$ cat src/rtl/prog_loader_if.sv
// prog_loader_if: byte-stream input and instruction-memory write bus of the program loader.
// The master side is the byte source / memory model. The slave side is the loader.
interface prog_loader_if #(parameter int ADDR_W = 10);
    logic              in_valid;
    logic [7:0]        in_data;
    logic              in_ready;
    logic              im_we;
    logic [ADDR_W-1:0] im_addr;
    logic [8:0]        im_wdata;
    modport master (output in_valid, in_data, input in_ready, im_we, im_addr, im_wdata);
    modport slave  (input in_valid, in_data, output in_ready, im_we, im_addr, im_wdata);
endinterface

$ cat src/rtl/prog_loader.sv
// prog_loader: parses a framed byte stream (length, 9-bit words, XOR checksum) into instruction
// memory writes from address 0, holding the core in reset while loading.
module prog_loader #(parameter int ADDR_W = 10) (
    input  logic        clk,
    input  logic        reset_n,
    input  logic        start,
    input  logic        abort,
    prog_loader_if.slave bus,
    output logic        cpu_hold,
    output logic        done,
    output logic [1:0]  err,
    output logic        illegal_seen
);
    localparam logic [2:0] IDLE = 3'd0, LEN_LO = 3'd1, LEN_HI = 3'd2, INS_LO = 3'd3,
                           INS_HI = 3'd4, CSUM = 3'd5, DONE = 3'd6, ERR = 3'd7;
    localparam logic [16:0] DEPTH = 17'(2 ** ADDR_W);

    logic [2:0]        state_q, state_d;
    logic [7:0]        lo_q, lo_d, csum_q, csum_d;
    logic [ADDR_W:0]   len_q, len_d, count_q, count_d;
    logic [ADDR_W-1:0] addr_q, addr_d;
    logic [8:0]        wdata_q, wdata_d;
    logic              we_q, we_d, ill_q, ill_d;
    logic [1:0]        err_q, err_d;
    logic              xfer, last;
    logic [15:0]       n;

    assign bus.in_ready = (state_q >= LEN_LO) && (state_q <= CSUM);
    assign bus.im_we    = we_q;
    assign bus.im_addr  = addr_q;
    assign bus.im_wdata = wdata_q;
    assign cpu_hold     = !(state_q == IDLE || state_q == DONE || state_q == ERR);
    assign done         = state_q == DONE;
    assign err          = err_q;
    assign illegal_seen = ill_q;

    assign xfer = bus.in_valid & bus.in_ready;
    assign n    = {bus.in_data, lo_q};
    assign last = (count_q + 1'b1) == len_q;

    always_comb begin
        state_d = state_q;
        lo_d    = lo_q;
        csum_d  = (xfer && state_q != CSUM) ? csum_q ^ bus.in_data : csum_q;
        len_d   = len_q;
        count_d = count_q;
        wdata_d = wdata_q;
        err_d   = err_q;
        we_d    = 1'b0;
        // address advances after each write but saturates so a full-depth load never wraps
        addr_d  = (we_q && addr_q != '1) ? addr_q + 1'b1 : addr_q;
        ill_d   = ill_q | (we_q && !wdata_q[0] && wdata_q[4:1] >= 4'b1110);
        case (state_q)
            IDLE, DONE, ERR: if (start) begin
                state_d = LEN_LO;
                count_d = '0;
                csum_d  = '0;
                addr_d  = '0;
                err_d   = 2'd0;
                ill_d   = 1'b0;
            end
            LEN_LO: if (xfer) begin
                lo_d    = bus.in_data;
                state_d = LEN_HI;
            end
            LEN_HI: if (xfer) begin
                len_d   = n[ADDR_W:0];
                state_d = ({1'b0, n} > DEPTH) ? ERR : (n == '0) ? CSUM : INS_LO;
                err_d   = ({1'b0, n} > DEPTH) ? 2'd2 : err_q;
            end
            INS_LO: if (xfer) begin
                lo_d    = bus.in_data;
                state_d = INS_HI;
            end
            INS_HI: if (xfer) begin
                if (|bus.in_data[7:1]) begin
                    state_d = ERR;
                    err_d   = 2'd1;
                end else begin
                    we_d    = 1'b1;
                    wdata_d = {bus.in_data[0], lo_q};
                    count_d = count_q + 1'b1;
                    state_d = last ? CSUM : INS_LO;
                end
            end
            CSUM: if (xfer) begin
                state_d = (bus.in_data == csum_q) ? DONE : ERR;
                err_d   = (bus.in_data == csum_q) ? 2'd0 : 2'd3;
            end
            default: ;
        endcase
        if (abort) begin
            state_d = IDLE;
            we_d    = 1'b0;
        end
    end

    always_ff @(posedge clk or negedge reset_n) begin
        if (!reset_n) begin
            state_q <= IDLE;
            lo_q    <= '0;
            csum_q  <= '0;
            len_q   <= '0;
            count_q <= '0;
            addr_q  <= '0;
            wdata_q <= '0;
            we_q    <= 1'b0;
            ill_q   <= 1'b0;
            err_q   <= 2'd0;
        end else begin
            state_q <= state_d;
            lo_q    <= lo_d;
            csum_q  <= csum_d;
            len_q   <= len_d;
            count_q <= count_d;
            addr_q  <= addr_d;
            wdata_q <= wdata_d;
            we_q    <= we_d;
            ill_q   <= ill_d;
            err_q   <= err_d;
        end
    end
endmodule

$ cat src/flat_wrapper.sv
// flat-port wrapper written by rule: the top's interface ports become plain ports
module prog_loader_flat 
#(parameter int ADDR_W = 10)
  (clk, reset_n, start, abort, cpu_hold, done, err, illegal_seen, bus_in_valid, bus_in_data, bus_in_ready, bus_im_we, bus_im_addr, bus_im_wdata);
  prog_loader_if #(.ADDR_W(ADDR_W)) bus_i ();
  input  logic clk;
  input  logic reset_n;
  input  logic start;
  input  logic abort;
  output logic cpu_hold;
  output logic done;
  output logic [1:0] err;
  output logic illegal_seen;
  input wire logic [$bits(bus_i.in_valid)-1:0] bus_in_valid;
  input wire logic [$bits(bus_i.in_data)-1:0] bus_in_data;
  output wire logic [$bits(bus_i.in_ready)-1:0] bus_in_ready;
  output wire logic [$bits(bus_i.im_we)-1:0] bus_im_we;
  output wire logic [$bits(bus_i.im_addr)-1:0] bus_im_addr;
  output wire logic [$bits(bus_i.im_wdata)-1:0] bus_im_wdata;
  assign bus_i.in_valid = bus_in_valid;
  assign bus_i.in_data = bus_in_data;
  assign bus_in_ready = bus_i.in_ready;
  assign bus_im_we = bus_i.im_we;
  assign bus_im_addr = bus_i.im_addr;
  assign bus_im_wdata = bus_i.im_wdata;
  prog_loader #(.ADDR_W(ADDR_W)) u_core (.clk(clk), .reset_n(reset_n), .start(start), .abort(abort), .bus(bus_i), .cpu_hold(cpu_hold), .done(done), .err(err), .illegal_seen(illegal_seen));
endmodule
$ cat config.mk
export PLATFORM = ihp-sg13g2
export DESIGN_NAME = prog_loader_flat
export DESIGN_NICKNAME = d
export VERILOG_FILES = /design/src/rtl/prog_loader_if.sv /design/src/rtl/prog_loader.sv /design/src/flat_wrapper.sv
export SDC_FILE = /design/constraint.sdc
export NUM_CORES = 1
export LEC_CHECK = 0
export ABC_AREA = 1
export BUFFER_PORTS_ARGS = -buffer_cell sg13g2_buf_4
export CAP_MARGIN = 10
export CORE_ASPECT_RATIO = 2
export CORE_MARGIN = 20
export CORE_UTILIZATION = 40
export CTS_CLUSTER_SIZE = 6
export DETAILED_ROUTE_END_ITERATION = 8
export GPL_TIMING_DRIVEN = 0
export SYNTH_ARGS = -nofsm -noshare
export SYNTH_HDL_FRONTEND = slang
export SYNTH_SLANG_ARGS = --single-unit
$ cat constraint.sdc
create_clock -name clk -period 2.8 [get_ports clk]
set_input_delay 0.56 -clock clk [delete_from_list [all_inputs] [get_ports clk]]
set_output_delay 0.56 -clock clk [all_outputs]
set_load 0.01 [all_outputs]
==> flow_summary.toml <==
[status]
status = "complete, but fails checks"
violations = "fanout limit"

[global_route]
grtUsageTotal = 0.06574
grt_pass1_wl_um = 18660
antenna_found_initial = 0
grt_max_degree = 17
grt_pass1_vias = 2784
grt_overflow = 0

[power_and_ir_drop]
leakagePower_nw = 472.8
swShare = 0.2334
power.share.combinational = 0.185
peakVddDrop_uv = 4900
pwr-share-clk = 0.342
power_frac_seq = 0.473
switching_power_w = 0.0007997
cell_internal_pwr_w = 0.002626
p_per_area_nw_per_um2 = 468.7

[route]
firstDrtPassIters = 4
wl_metal4_um = 605
via_count = 2917
wl_per_cell_um = 25.54
vias_per_cell = 6.193
ant_nets = 0
wl_metal2_um = 7317
routed-wl-metal3_um = 4106
drt_iter0_markers = 204
drt_wl_total_um = 12030
drc = 0

[place]
port_buffers = 38
gp_congestion = 0.5187
dpl-instance-area_sq_um = 6559
hpwl_um = 9709

[cts]
cts_hold_buf = 0
clk_latency_ns = 0.29
clockRootBuffer = "buf_8"
clock_path_buffers = 2
cts_tree = "done"
cts_setup_buffers = 0
cts_inserted_buffers = 17
cts.sinks = 64
htreeDepth = 4
cts_resized = 0
clkTransAtPathRegs_ns = 0.03

[sta]
max-slew-margin-rel = 0.8816
fanout_violations = 1
setup_viol = 0
period_needed_ns = 1.870
tns_ns = 0
rsz0062_at_grt = "false"
min_period_over_period = 0.6680
tightest_slew_ns = 0.2968
slew_viol_final = 0
clock-skew-final_ns = 0.002677
fmax_ghz = 0.5347
final_hold_viol_count = 0

[critical_path]
critPathTopFamily = "simple AND/OR/NAND/NOR gates"
setup.worst_path.class = "in2reg"
crit_top_cell = "buf_1"
critPathBufInv = 5
max_stage_delay_ns = 0.20
cp-start-kind = "input port"
crit_path_end_kind = "register"
cp_max_fo = 8
crit_slowest_cell = "nor3_1"
crit_arrival_ns = 2.03
required_ns = 2.96
crit_path_cell_trace = "buf_4 -> inv_1 -> nand3_1 -> nor3_1 -> nand2_1 -> nor3_1 -> nand2_1 -> buf_1 -> buf_1 -> buf_1 -> o21ai_1"

[logic_synthesis]
synth_cell_types = 24
postSynthCellCount = 397
syn_nets = 410
syn_area_per_cell_sq_um = 14.78
synth_area_sq_um = 5870
synth_seq_cells = 64
synth_warnings = 1
ys_seq_area_frac = 0.5342

[floorplanning]
die_w_um = 125.7
start_util = 0.4130
die_area_sq_um = 26550
ios = 39
core_area_sq_um = 14210
dieHeight_um = 211.3
taps = 0
core.rowCount = 44

[layout]
area_delta_synth_final_pct = 24.51
drive_gt1_frac = 0.1295
final_nets = 486
layout_commonest_cell = "nand2_1"
stdcell_area_sq_um = 7308
final_cell_mix = "nand2_1 (91), dfrbpq_1 (64), inv_1 (53)"
antenna_cells = 0

[min_path]
hp-class = "reg2reg"

[flow_run]
cap_violations = 0
worst register-to-register path, delay by kind of cell, from the launching register on:
family | cells | stage delay [ns]
AOI/OAI and AO/OA | 1 | 0.11
buffers and inverters | 6 | 0.81
DFF | 1 | 0.19
and+or+nand+nor | 4 | 0.58
power groups by stage:
stage                     Sequential (W)  Combinational, W  Clock [W]
final                            0.00162          0.000633    0.00117
after global routing             0.00164          0.000706    0.00122
after CTS                        0.00163          0.000633    0.00119
after detailed placement         0.00164          0.000627          0
after global placement           0.00163          0.000595          0
after floorplan                  0.00160          0.000417          0
cells in the mapped netlist:
master	instances	share of area
a21o_1	1	0.0022
nor2_1	32	0.040
nor3_2	1	0.0028
nor2_2	3	0.0056
and2_1	2	0.0031
a21oi_1	12	0.019
inv_1	53	0.049
nand4_1	7	0.013
xor2_1	6	0.015
nand2_1	91	0.11
nor3_1	19	0.029
nand2b_2	1	0.0025
buf_1	10	0.012
nor4_1	1	0.0019
a221oi_1	2	0.0049
nand2b_1	3	0.0046
mux2_1	1	0.0031
nand2_2	1	0.0019
a22oi_1	1	0.0018
xnor2_1	10	0.025
nand3_1	21	0.032
dfrbpq_1	64	0.53
nor2b_1	7	0.011
o21ai_1	48	0.074
flip-flops by register name, summed over array words and instances (netlist names):
name / count
u_core.count_q: 11
u_core.illegal_seen: 1
u_core.bus.im_addr: 10
u_core.bus.im_wdata: 9
u_core.err: 2
u_core.lo_q: 8
u_core.len_q: 11
u_core.state_q: 3
u_core.csum_q: 8
u_core.bus.im_we: 1
metrics by stage:
| step | setup slack (ns) | util | std cells | total power [W] | hold WS (ns) |
|---|---|---|---|---|---|
| after floorplan | 1.212 | - | 397 | 0.002019 | 0.2679 |
| after global placement | 0.7639 | 0.4519 | 435 | 0.002225 | 0.2786 |
| after detailed placement | 0.6487 | 0.4616 | 454 | 0.002262 | 0.2831 |
| after CTS | 0.9436 | 0.5143 | 471 | 0.003444 | 0.2919 |
| after global routing | 0.7730 | 0.5143 | 471 | 0.003567 | 0.3075 |
| final | 0.9297 | 0.5143 | 471 | 0.003426 | 0.2919 |
path summary, 6_finish.rpt:
| check | start | endpoint | slack (ns) | cells past startpoint |
|---|---|---|---|---|
| min in group asynchronous | reset_n | u_core.lo_q[4] | 0.62 | 2 |
| max | bus_in_data[3] | u_core.bus.im_wdata[2] | 0.93 | 11 |
| max in group asynchronous | reset_n | u_core.len_q[5] | 1.63 | 4 |
| min | u_core.err[0] | u_core.err[0] | 0.29 | 2 |
| min reg2reg | u_core.err[0] | u_core.err[0] | 0.29 | 2 |
| max reg2reg | u_core.state_q[2] | u_core.bus.im_wdata[2] | 0.98 | 11 |
kinds of logic (layout without fill, tap and decap cells):
family,count (synthesis),count (layout),share of synthesized area
DFF,64,64,0.5342
buffers and inverters,63,137,0.06152
muxes,1,1,0.003091
xor gates and xnor gates,16,16,0.03957
AOI/OAI and AO/OA,64,64,0.1017
and+or+nand+nor,189,189,0.2600
layout make-up:
type | count | area (sq um)
clock buffers | 17 | 749.3
plain buffers | 10 | 72.58
multi-input cells | 270 | 2373
inverters | 53 | 288.5
repair buffers | 57 | 689.5
fillers | 843 | 6902
flip-flops and latches | 64 | 3135
per-layer routing:
metal / GRT usage / vias up / share of wire
Metal2: 0.1975 / 1357 / 0.61
Metal4: 0.002982 / 0 / 0.050
Metal3: 0.07760 / 72 / 0.34
Metal5: 0 / - / 0
Metal1: - / 1488 / -
Note: power is estimated with default switching activity, not from simulation.
